$ cat src/rtl/score_keeper.sv
// Game-control FSM: watches the ball column for goals, keeps both scores,
// gates ball motion through serve pauses and game over, and pulses ball_reset.
module score_keeper #(
  parameter int DISP_COLS   = 800,
  parameter int GOAL_MARGIN = 2,
  parameter int WIN_SCORE   = 9,
  parameter int PAUSE_TICKS = 5000000,
  parameter int CNT_WIDTH   = 24
) (
  input  logic        clk,
  input  logic        rst,
  input  logic        start,
  input  logic [11:0] ball_center_col,
  output logic        ball_enable,
  output logic        ball_reset,
  output logic [3:0]  l_score,
  output logic [3:0]  r_score,
  output logic        game_over,
  output logic [1:0]  winner
);

  typedef enum logic [1:0] {IDLE, PAUSE, PLAY, OVER} state_t;

  localparam logic [11:0]          LEFT_LIM  = 12'(GOAL_MARGIN);
  localparam logic [11:0]          RIGHT_LIM = 12'(DISP_COLS - GOAL_MARGIN);
  localparam logic [CNT_WIDTH-1:0] CNT_LOAD  = CNT_WIDTH'(PAUSE_TICKS - 1);
  localparam logic [3:0]           WIN       = 4'(WIN_SCORE);

  state_t               state_q, state_d;
  logic [CNT_WIDTH-1:0] cnt_q, cnt_d;
  logic [3:0]           l_q, l_d, r_q, r_d;
  logic [1:0]           win_q, win_d;
  logic                 brst_q, brst_d;
  logic                 ben_q, go_q;
  logic                 start_q, seen_low_q;
  logic                 start_rise;
  logic                 left_goal, right_goal;
  logic [3:0]           l_inc, r_inc;

  // A start held high across reset release must be lowered before it counts.
  assign start_rise = start & ~start_q & seen_low_q;
  assign left_goal  = (ball_center_col <= LEFT_LIM);
  assign right_goal = (ball_center_col >= RIGHT_LIM);
  assign l_inc      = l_q + 4'd1;
  assign r_inc      = r_q + 4'd1;

  always_comb begin
    state_d = state_q;
    cnt_d   = cnt_q;
    l_d     = l_q;
    r_d     = r_q;
    win_d   = win_q;
    brst_d  = 1'b0;
    case (state_q)
      IDLE, OVER: begin
        if (start_rise) begin
          l_d     = 4'd0;
          r_d     = 4'd0;
          win_d   = 2'b00;
          brst_d  = 1'b1;
          cnt_d   = CNT_LOAD;
          state_d = PAUSE;
        end
      end
      PAUSE: begin
        if (cnt_q == '0) state_d = PLAY;
        else             cnt_d   = cnt_q - 1'b1;
      end
      PLAY: begin
        // Left goal takes priority if both edges match in one cycle.
        if (left_goal) begin
          r_d    = r_inc;
          brst_d = 1'b1;
          if (r_inc == WIN) begin
            win_d   = 2'b10;
            state_d = OVER;
          end else begin
            cnt_d   = CNT_LOAD;
            state_d = PAUSE;
          end
        end else if (right_goal) begin
          l_d    = l_inc;
          brst_d = 1'b1;
          if (l_inc == WIN) begin
            win_d   = 2'b01;
            state_d = OVER;
          end else begin
            cnt_d   = CNT_LOAD;
            state_d = PAUSE;
          end
        end
      end
      default: state_d = IDLE;
    endcase
  end

  always_ff @(posedge clk or posedge rst) begin
    if (rst) begin
      state_q    <= IDLE;
      cnt_q      <= '0;
      l_q        <= 4'd0;
      r_q        <= 4'd0;
      win_q      <= 2'b00;
      brst_q     <= 1'b0;
      ben_q      <= 1'b0;
      go_q       <= 1'b0;
      start_q    <= 1'b0;
      seen_low_q <= 1'b0;
    end else begin
      state_q    <= state_d;
      cnt_q      <= cnt_d;
      l_q        <= l_d;
      r_q        <= r_d;
      win_q      <= win_d;
      brst_q     <= brst_d;
      ben_q      <= (state_d == PLAY);
      go_q       <= (state_d == OVER);
      start_q    <= start;
      seen_low_q <= seen_low_q | ~start;
    end
  end

  assign ball_enable = ben_q;
  assign ball_reset  = brst_q;
  assign l_score     = l_q;
  assign r_score     = r_q;
  assign game_over   = go_q;
  assign winner      = win_q;

endmodule

$ cat config.mk
export PLATFORM = ihp-sg13g2
export DESIGN_NAME = score_keeper
export DESIGN_NICKNAME = d
export VERILOG_FILES = /design/src/rtl/score_keeper.sv
export SDC_FILE = /design/constraint.sdc
export NUM_CORES = 1
export LEC_CHECK = 0
export BUFFER_PORTS_ARGS = -buffer_cell sg13g2_buf_2
export CORE_MARGIN = 20
export CORE_UTILIZATION = 50
export DETAILED_ROUTE_END_ITERATION = 16
export GPL_TIMING_DRIVEN = 0
export PLACE_DENSITY = 0.86
export SYNTH_ARGS = -nofsm -noshare
export SYNTH_HDL_FRONTEND = slang
export SYNTH_SLANG_ARGS = --single-unit
export TNS_END_PERCENT = 10
$ cat constraint.sdc
create_clock -name clk -period 1.5 [get_ports clk]
set_clock_uncertainty 0.2 [all_clocks]
set_input_delay 0.15 -clock clk [delete_from_list [all_inputs] [get_ports clk]]
set_output_delay 0.15 -clock clk [all_outputs]
set_load 0.01 [all_outputs]
Word level (Yosys, flattened, before mapping)
Index checks and enable logic that the tools add are counted.
{"block": "word_totals", "register_bits": 41, "out_inout_bits": 13}
{"block": "classes", "add_sub_neg": 3, "magnitude_cmp": 2, "eq_ne": 17, "muxes": 30, "bitwise_logic": 5, "n_reduce_logical": 8}
{"cell": "2-to-1 mux 24 bit", "count": 6}
{"cell": "case mux 24 bit (3 select lines)", "count": 1}
{"cell": "logical NOT 24 bit", "count": 1}
{"cell": "subtractor 24 x 1 -> 24 bit (second input constant)", "count": 1}
{"cell": "2-to-1 mux 2 bit", "count": 11}
{"cell": "2-to-1 mux 4 bit", "count": 4}
{"cell": "case mux 4 bit (2 select lines)", "count": 2}
{"cell": "!= test 3 bit (second input constant)", "count": 5}
{"cell": ">= comparator 12 x 10 -> 1 bit (second input constant)", "count": 1}
{"cell": "less-or-equal comparator 12 x 2 -> 1 bit (second input constant)", "count": 1}
{"cell": "!= test 2 bit (second input constant)", "count": 5}
{"cell": "AND reduction 5 bit", "count": 2}
{"cell": "adder 4 x 1 -> 4 bit (second input constant)", "count": 2}
{"cell": "== test 2 bit (second input constant)", "count": 4}
{"cell": "== test 4 bit (second input constant)", "count": 2}
{"cell": "case mux 2 bit (3 select lines)", "count": 1}
{"cell": "case mux 2 bit (2 select lines)", "count": 1}
{"cell": "AND reduction 4 bit", "count": 1}
{"cell": "2-to-1 mux 1 bit", "count": 3}
{"cell": "AND reduction 3 bit", "count": 1}
{"cell": "AND 1 bit", "count": 2}
{"cell": "== test 2 x 1 -> 1 bit (second input constant)", "count": 1}
{"cell": "logical NOT 2 bit", "count": 1}
{"cell": "inverter 1 bit", "count": 2}
{"cell": "other kinds (4)", "count": 4}

Logic depth before layout (Yosys ltp)
Gate-level depths: netlist (run 1).
{"block": "depth", "word_depth": 7, "mapped_depth": 8, "depth_no_buf": 5}

Least setup slack after synthesis (run 1)
No wires, ideal clock.
{"block": "synth_timing", "path_type": "flip-flop to flip-flop", "start": "register cnt_q[9]", "end": "register cnt_q[21]", "t_arrival_ns": 1.232, "required_time_ns": 1.183, "path_slack_ns": -0.049, "stages_incl_launch_ff": 8, "path_cell_list": "dfrbpq_1 -> nor4_2 -> and4_1 -> nand4_1 -> nand4_1 -> buf_4 -> buf_16 -> a21o_1"}
{"block": "synth_via", "elab_chain_cells": 3, "elab_cells_between_ends": 6, "classes_between": "1 x add/sub; 1 x eq/ne; 2 x mux; 2 x reduce/logical"}
{"element": "from (decl)", "line_no": "30", "text": "logic [CNT_WIDTH-1:0] cnt_q, cnt_d;"}
{"element": "from (signal assigned)", "line_no": "111", "text": "cnt_q <= cnt_d;"}
{"element": "subtractor 24 x 1 -> 24 bit or logical NOT 24 bit (tied branches)", "line_no": "67, 66"}
{"element": "2-to-1 mux 24 bit or != test 2 bit (tied branches)"}
{"element": "case mux 24 bit (3 select lines) or AND reduction 5 bit (tied branches)"}
Several ways; a longest one is shown, not always the timed one. The select of a mux whose other input is x is not followed.
A chain may end at the register's enable or synchronous reset.

Worst setup path after layout (run 1)
{"block": "layout_timing", "start": "register cnt_q[10]", "end": "register cnt_q[12]"}
Same word-level chain as after synthesis.

==> results of run 1 <==
[where the power goes]
| group | switching, uW | internal (uW) | total (uW) |
|---|---|---|---|
| Sequential | 85.0 | 1620 | 1710 |
| Clock | 266 | 234 | 501 |
| Combinational | 187 | 155 | 342 |
| Total | 538 | 2010 | 2550 |
[critical path: cells and delay by family (launching register included)]
kind                   cells  cell delay (ns)
AND/OR/NAND/NOR            4             0.54
buffers and inverters      4             0.40
flip-flops                 1             0.19
AO/OA/AOI/OAI              1             0.10
[stage by stage]
stage	setup WS [ns]	hold slack [ns]	cell area [sq um]
floorplan	-0.003981	-0.01777	4367
global placement	-0.2482	0.05628	4612
detailed placement	-0.5096	0.05937	4721
CTS	-0.02122	0.08785	5249
global route	-0.1127	0.1043	5331
finish	-0.05160	0.08424	5331
[kinds of logic (layout without fill, tap and decap cells)]
kind of cell	count (synthesis)	count (layout)	share of synthesized area [%]
XOR/XNOR	2	2	0.6648
flip-flops	41	41	45.99
multiplexers	1	1	0.4155
buffers and inverters	34	124	6.980
AO/OA/AOI/OAI	70	70	16.82
AND/OR/NAND/NOR	129	129	29.13
[metal layers]
metal | track usage (%) | up-vias
Metal1 | - | 1226
Metal2 | 21.66 | 1099
Metal3 | 10.40 | 93
Metal4 | 0.3236 | 0
Metal5 | 0 | -
[final cells by class]
type	count	share of cell area (%)
clock buffers	9	2.451
flip-flops and latches	41	38.33
repair buffers	75	12.80
multi-input cells	202	39.96
plain buffers	13	3.710
clock inverters	7	0.7148
inverters	20	2.042
[state kept, by name, indices dropped and copies added (netlist names)]
signal and count:
ball_enable 1, ball_reset 1, cnt_q 24, game_over 1, l_score 4, r_score 4
seen_low_q 1, start_q 1, state_q 2, winner 2
[worst paths after layout]
kind / start / to / slack, ns / cells past startpoint
hold / removal: seen_low_q$_DFF_PP0_ / seen_low_q$_DFF_PP0_ / 0.08 / 1
hold reg to reg: seen_low_q$_DFF_PP0_ / seen_low_q$_DFF_PP0_ / 0.08 / 1
min in group asynchronous: rst / winner[1]$_DFFE_PP0P_ / 0.11 / 3
setup reg to reg: cnt_q[10]$_DFFE_PP0P_ / cnt_q[12]$_DFFE_PP0P_ / -0.05 / 9
max in group asynchronous: rst / cnt_q[3]$_DFFE_PP0P_ / 0.64 / 4
setup / recovery: cnt_q[10]$_DFFE_PP0P_ / cnt_q[12]$_DFFE_PP0P_ / -0.05 / 9
[timing repair]
item | 4_1_cts | 5_1_grt
setup buffers | 25 | 8
endpoints found under the setup margin | 29 | 31
pin swaps | 14 | 18
gates resized for setup | 37 | 9
hold buffers | 1 | 0
hold endpoints to repair | 2 | 0
[placed cells by master (no fill, tap or decap), types with 8 or more instances in the layout]
| cell | n |
|---|---|
| buf_1 | 40 |
| buf_2 | 38 |
| inv_1 | 27 |
| o21ai_1 | 23 |
| dfrbpq_1 | 22 |
| a21oi_1 | 21 |
| nor2_1 | 19 |
| dfrbpq_2 | 19 |
| nor3_1 | 16 |
| nand2_1 | 13 |
| buf_4 | 12 |
| nand3_1 | 12 |
| nand4_1 | 11 |
| a221oi_1 | 11 |
| and2_1 | 10 |
| a22oi_1 | 8 |
==> metrics.txt, run 1 <==
drt wl/cell roughly 26 um; IO Pins 28; WL Metal3 3731 um; Antenna Cells 0; routed vias/inst 6.589; PortBufs 27; Final Hold Vio Count 0; GRT overflow 0; Non-Filler Instances around 370; violated checks setup timing; Critical Path RT 1.41 ns; Die W 133.5 um; max-fanout violation count 0; Rows 24; power per cell area roughly 480 nW/um^2; fin nets ~380; register area share after synthesis between 40% and 50%; number of setup violations in the final report 16; Inst Count DP around 320; antenna-violating nets left 0; n_taps 0; Mapped Cells roughly 280; Ys Warns 1; worst slew pin tran 0.2922 ns; Final TNS setup -0.3626 ns; Total GRT Usage 7.703%; Max rail drop VDD 3188 uV; mapped cell area ~4400 sq um; post-synth top area share between 40% and 50%; initial core utilization approximately half; Routed WL about 9700 um; Layout fillers about 450; Max stage delay cell, worst path and4_1; Distinct cells, synth 34; highest metal used Metal4; footprint of the multi-input gates around 2100 sq um; Main synth FF type dfrbpq_1; first-pass GRT wire length 15160 um; TritonRoute pass-1 iters 4; Synth area leaders dfrbpq_1 46%, o21ai_1 4.8%, a21oi_1 4.4%, nor3_1 3.9%, a221oi_1 3.7%; Worst-Skew Late Latency ~0.23 ns; fin crit share 103.4%; share of cells above drive strength 1 about 25%; Critical Path Sink Type flop; CP peak stage delay ~0.20 ns; fin crit period ~1.6 ns; most frequent cell after synthesis dfrbpq_1; Reg clk slew, reported paths 0.05 ns; total power approximately 2600 uW; Core Util, Final approximately 63%; DRT iter0 DRCs about 190; Pins Over Slew Limit 0; initial antenna violation count 0; CP arrival 1.47 ns; Max FO, Critical Path 8; clock buffer count from CTS 9; Worst Setup Start Kind flop; hpwl dp around 6800 um; vias in the first global route 2337; Num Clock Sinks 41; routed via count roughly 2400; Metal4 routed WL 572 um; DRC viols 0; Synth top cells by count 41 x dfrbpq_1, 23 x o21ai_1, 21 x a21oi_1, 21 x nor2_1, 20 x inv_1; Leakage 0.2265 uW; clock buffer depth 2; Core Box Area 8448 sq um; Hold WC Path Type reg2reg; status finished, violations left; die area 17810 sq um; htree depth 3; CTS tree done; Avg Synthesized Cell Area around 16 sq um; PnR worst setup slack -0.05160 ns; largest net degree at the start of global routing 9; Max Freq about 0.64 GHz; CP Class reg2reg; Synthesized Nets 292; post-synth top area cell dfrbpq_1; Layout area overhead 22.06%; Metal2 wire length roughly 5400 um; placer congestion estimate approximately 0.56; #FFs+latches synth around 40; crit-path cells nor4_2, and4_1, nand4_1, buf_2, nand4_1, buf_4, buf_16, buf_16, a21o_1; RSZ-0062 raised after global routing true; sequential cell area 2043 sq um; max-capacitance violation count 0; Clock Tree Root buf_4; Relative slew margins between 80% and 90%; Die H approximately 130 um
Note: power is estimated with default switching activity, not from simulation.
==> run 2: changes to the inputs <==
Settings changed: CORE_UTILIZATION 50 to 40, PLACE_DENSITY 0.86 to 0.73.
==> run 2 against run 1 <==
The run still ends with setup timing unresolved. Die area increased by 17%. Combinational power hardly changed. Global-route usage fell by 1.6 points. Count of clock-buffer cells in the layout unchanged. Critical path depth is 2 lower.
==> metrics.txt, run 2 (synthesized netlist as in run 1, its figures left out) <==
status finished, violations left; violated checks setup timing; Die H 144.5 um (+8.3%); Rows 26 (+8.3%); total power 2556 uW (+0.13%); commonest non-fill, non-tap cell in the layout buf_1; hpwl dp 6763 um (-1.2%); CP peak stage delay 0.21 ns (about the same); largest net degree at the start of global routing 9 (unchanged); routed vias/inst 6.752 (+2.5%); worst slew pin tran 0.3175 ns (+0.02533 ns); Critical Path RT 1.40 ns (about the same); IO Pins 28 (unchanged); initial core utilization 42.66% (-9.0 points); Reg clk slew, reported paths 0.05 ns (about the same); CP Class reg2reg; Total GRT Usage 6.135% (-1.6 points); max-fanout violation count 0 (unchanged); Relative slew margins 87.34% (-1.0 points); GRT overflow 0 (unchanged); Clock Tree Root buf_4; clock buffer depth 2 (unchanged); n_taps 0 (unchanged); Worst-Skew Late Latency 0.23 ns (about the same); Inst Count DP 319 (unchanged); initial antenna violation count 0 (unchanged); Num Clock Sinks 41 (unchanged); Critical Path Sink Type flop; Final Hold Vio Count 0 (unchanged); max-capacitance violation count 0 (unchanged); Layout area overhead 23.85%; power per cell area 472.5 nW/um^2 (-1.3%); DRT iter0 DRCs 164 (-11%); RSZ-0062 raised after global routing true; fin crit share 105.9% (+2.5 points); WHS 0.08720 ns (+0.002958 ns); vias in the first global route 2375 (+1.6%); number of setup violations in the final report 25 (+9); TritonRoute pass-1 iters 4 (unchanged); Pins Over Slew Limit 0 (unchanged); PortBufs 27 (unchanged); Antenna Cells 0 (unchanged); Max rail drop VDD 4544 uV (+43%); fin nets 381 (+1.1%); drt wl/cell 25.91 um (-2.2%); Leakage 0.3329 uW (+47%); Core Util, Final 52.84% (-10 points); htree depth 3 (unchanged); Hold WC Path Type reg2reg; Layout fillers 582 (+30%); Reg with most FFs cnt_q; Max FO, Critical Path 6 (-2); crit-path cells or3_1, buf_8, buf_1, nor4_2, nand3_1, a221oi_1, a21oi_1; DRC viols 0 (unchanged); Max stage delay cell, worst path a221oi_1; share of cells above drive strength 1 25.07% (about the same); Core Box Area 10240 sq um (+21%); antenna-violating nets left 0 (unchanged); PnR worst setup slack -0.08862 ns (-0.03702 ns); Worst Setup Start Kind flop; routed via count 2505 (+3.6%); CP arrival 1.49 ns (+0.02 ns); clock buffer count from CTS 9 (unchanged); placer congestion estimate 0.5601 (+0.52%); Max Freq 0.6295 GHz (-2.3%); Die W 144.5 um (+8.3%); fin crit period 1.589 ns (+0.03702 ns); max reg flops 24 (unchanged); Routed WL 9611 um (-1.1%); Non-Filler Instances 371 (+1.1%); commonest cells after routing, fill and taps aside 44 x buf_1, 36 x buf_2, 26 x inv_1; die area 20880 sq um (+17%); CTS tree done; first-pass GRT wire length 14850 um (-2.0%)
-- run 2: area by class of cell --
cell class	instances	area [sq um]	area share, %
multi-input cells	202	2141	39.58
clock buffers	9	130.6	2.415
inverters	20	110.7	2.046
plain buffers	14	217.7	4.025
clock inverters	7	38.10	0.7045
flip-flops and latches	41	2038	37.67
repair buffers	78	733.0	13.55
-- run 2: repair_timing --
item,in CTS,in global routing
hold endpoints to repair,2,0
endpoints found under the setup margin,29,31
gates resized for setup,39,13
hold buffers,1,0
pin swaps,19,6
setup buffers,29,6
-- run 2: layer usage --
| layer | wire, um | GRT usage [%] | vias to the layer above |
|---|---|---|---|
| Metal3 | 4013 | 9.285 | 119 |
| Metal2 | 4918 | 15.94 | 1158 |
| Metal5 | 0 | 0 | - |
| Metal1 | - | - | 1228 |
| Metal4 | 678 | 0.1534 | 0 |
-- run 2: worst paths after layout --
check                                      from                     end  slack [ns]  cells after the start
hold / removal             seen_low_q$_DFF_PP0_    seen_low_q$_DFF_PP0_        0.09                      1
setup / recovery           cnt_q[2]$_DFFE_PP0P_   cnt_q[15]$_DFFE_PP0P_       -0.09                      7
min in group asynchronous                   rst    cnt_q[5]$_DFFE_PP0P_        0.10                      3
max in group asynchronous                   rst  l_score[0]$_DFFE_PP0P_        0.51                      5
hold reg to reg            seen_low_q$_DFF_PP0_    seen_low_q$_DFF_PP0_        0.09                      1
setup reg to reg           cnt_q[2]$_DFFE_PP0P_   cnt_q[15]$_DFFE_PP0P_       -0.09                      7
-- run 2: worst max-delay path: cells and delay by family, from the launching register on --
family | cells | cell delay (ns)
simple gates | 3 | 0.53
compound gates | 2 | 0.32
flops | 1 | 0.20
buf+inv | 2 | 0.20
-- run 2: power breakdown --
| group | internal, uW | switching (uW) |
|---|---|---|
| clock network | 235 | 268 |
| registers | 1620 | 85.9 |
| logic | 159 | 184 |
| total | 2020 | 538 |
-- run 2: stage by stage --
stage                     setup TNS, ns  setup slack (ns)  area (sq um)
after global routing             -3.225           -0.1886          5409
after CTS                       -0.1292          -0.02429          5273
after floorplan                -0.01539         -0.003981          4367
after global placement           -10.59           -0.2701          4612
final                           -0.9342          -0.08862          5409
after detailed placement         -9.411           -0.5165          4721
==> run 3: changes to the inputs <==
Settings changed: GPL_TIMING_DRIVEN 0 to unset.
==> run 3 against run 2 <==
The run still ends with setup timing unresolved. Setup slack improved by 0.037 ns. First-iteration DRC count increased by 18%. Fmax increased by 2.4%. Combinational power fell by 6%. Worst hold slack lost 0.00078 ns. Critical path type unchanged.
==> metrics.txt, run 3 (synthesized netlist as in run 1, its figures left out) <==
status finished, violations left; violated checks setup timing; Relative slew margins 87.26% (about the same); switching pwr 521.1 uW (-3.1%); reg2reg start cnt_q[10]$_DFFE_PP0P_; gr busiest metal Metal2; Clock Tree Root buf_4; Hold Path End cnt_q[23]$_DFFE_PP0P_; CP peak stage delay 0.20 ns (about the same); Hold WC Path Type reg2reg; clock buffer count from CTS 9 (unchanged); crit path from cnt_q[10]$_DFFE_PP0P_; max reg flops 24 (unchanged); Final Hold Vio Count 0 (unchanged); commonest cells after routing, fill and taps aside 67 x buf_1, 39 x dfrbpq_1, 36 x buf_2; Layout area overhead 21.48%; drt wl/cell 22.78 um (-12%); Metal4 Track Usage GR 0% (-0.15 points); Reg clk slew, reported paths 0.05 ns (about the same); Rows 26 (unchanged); worst hold stages 2 (+1); max-fanout violation count 0 (unchanged); TritonRoute pass-1 iters 4 (unchanged); Worst Setup Start Kind flop; Antenna Cells 0 (unchanged); max-capacitance violation count 0 (unchanged); die area 20880 sq um (unchanged); CP Class reg2reg; Die H 144.5 um (unchanged); routing usage on Metal2 15.26% (-0.68 points); Max rail drop VDD 6254 uV (+38%); initial core utilization 42.66% (unchanged); Critical Path Sink Type flop; GRT overflow 0 (unchanged); Worst-Skew Late Latency 0.23 ns (about the same); PnR worst setup slack -0.05147 ns (+0.03715 ns); Crit path max-delay family simple AND/OR/NAND/NOR gates; hold path startpoint cnt_q[23]$_DFFE_PP0P_; Buf/Inv on CP 2 (unchanged); Sw Ratio 20.79% (-0.25 points); fin nets 399 (+4.7%); Die W 144.5 um (unchanged); htree depth 3 (unchanged); worst reg2reg path depth 7 (unchanged); total power 2507 uW (-1.9%); internal power consumption 1985 uW (-1.6%); Leakage 0.3331 uW (about the same); global-route Metal3 utilization 9.285% (unchanged); Total GRT Usage 5.955% (-0.18 points); Pins Over Slew Limit 0 (unchanged); number of setup violations in the final report 16 (-36%); placer congestion estimate 0.5651 (+0.89%); IO Pins 28 (unchanged); Clock power frac 19.8% (about the same); Max stage delay cell, worst path dfrbpq_2; Core Util, Final 51.83% (-1.0 points); CTS tree done; Critical Path RT 1.42 ns (+0.02 ns); R2R setup slack -0.05 ns (+0.04 ns); routed vias/inst 6.301 (-6.7%); RSZ-0062 raised after global routing true; Num Clock Sinks 41 (unchanged); power per cell area 472.5 nW/um^2 (about the same); PortBufs 27 (unchanged); n_taps 0 (unchanged); DRC viols 0 (unchanged); FF-to-FF End cnt_q[21]$_DFFE_PP0P_; Core Box Area 10240 sq um (unchanged); commonest non-fill, non-tap cell in the layout buf_1; Seq pwr share 67.3% (+0.4 points); Comb power frac 12.9% (-0.5 points); Max Freq 0.6445 GHz (+2.4%); initial antenna violation count 0 (unchanged); routed via count 2451 (-2.2%); Final TNS setup -0.3114 ns (+0.6228 ns); worst slew pin tran 0.3196 ns (+0.002067 ns); hpwl dp 6877 um (+1.7%); vias in the first global route 2423 (+2.0%); Max FO, Critical Path 6 (unchanged); Reg with most FFs cnt_q; largest net degree at the start of global routing 9 (unchanged); antenna-violating nets left 0 (unchanged); crit-path cells nor4_2, buf_1, nand4_1, buf_4, nor3_1, mux2_1, a21o_1; fin crit period 1.551 ns (-0.03715 ns); fin crit share 103.4% (-2.5 points); DRT iter0 DRCs 194 (+18%); clock buffer depth 2 (unchanged); Routed WL 8860 um (-7.8%); share of cells above drive strength 1 16.45% (-8.6 points); first-pass GRT wire length 14410 um (-3.0%); CP arrival 1.47 ns (-0.02 ns)
run 3: worst register-to-register path: cells and delay by family (launching register included):
family	cells	stage delay (ns)
muxes	1	0.20
and+or+nand+nor	3	0.45
AOI/OAI and AO/OA	1	0.11
DFF	1	0.20
buffers and inverters	2	0.29
run 3: per-stage QoR:
stage | cell area [sq um] | cells | hold WS, ns | setup slack, ns
floorplan | 4367 | 277 | -0.01777 | -0.003981
global placement | 4995 | 363 | 0.05608 | -0.1047
detailed placement | 4995 | 363 | 0.05926 | -0.1662
CTS | 5273 | 389 | 0.09056 | -0.06064
global route | 5305 | 389 | 0.1079 | -0.1523
finish | 5305 | 389 | 0.08642 | -0.05147
run 3: worst max path at each step:
stage | to | slack, ns | cells past startpoint
final | cnt_q[21]$_DFFE_PP0P_ | -0.05 | 7
after global routing | cnt_q[10]$_DFFE_PP0P_ | -0.15 | 7
after CTS | cnt_q[10]$_DFFE_PP0P_ | -0.06 | 7
after detailed placement | cnt_q[3]$_DFFE_PP0P_ | -0.17 | 7
after global placement | cnt_q[9]$_DFFE_PP0P_ | -0.10 | 7
after floorplan | cnt_q[21]$_DFFE_PP0P_ | -0.004 | 7
run 3: power groups by stage:
stage               Sequential, uW  Clock [uW]  Combinational (uW)
global placement              1700           0                 300
finish                        1690         495                 324
detailed placement            1700           0                 319
global route                  1700         549                 360
floorplan                     1700           0                 188
CTS                           1690         511                 323
run 3: what timing repair did:
action	4_1_cts	5_1_grt
gates cloned	0	0
setup endpoints to repair	21	29
resized for setup	5	7
pin swaps	20	6
setup buffers	9	0
hold endpoints to repair	2	0
hold buffers	1	0
run 3: per-layer routing:
layer / vias to the layer above / routed length [um]
Metal3: 84 / 3862
Metal5: - / 0
Metal4: 2 / 460
Metal2: 1102 / 4536
Metal1: 1263 / -
run 3: final cells by class:
type	instances	area, sq um
multi-input combinational	202	2072
fill	599	4932
sequential	41	2012
timing repair buffer	110	943.5
clock buffer	9	130.6
clock inverter	7	38.10
inverter	20	108.9
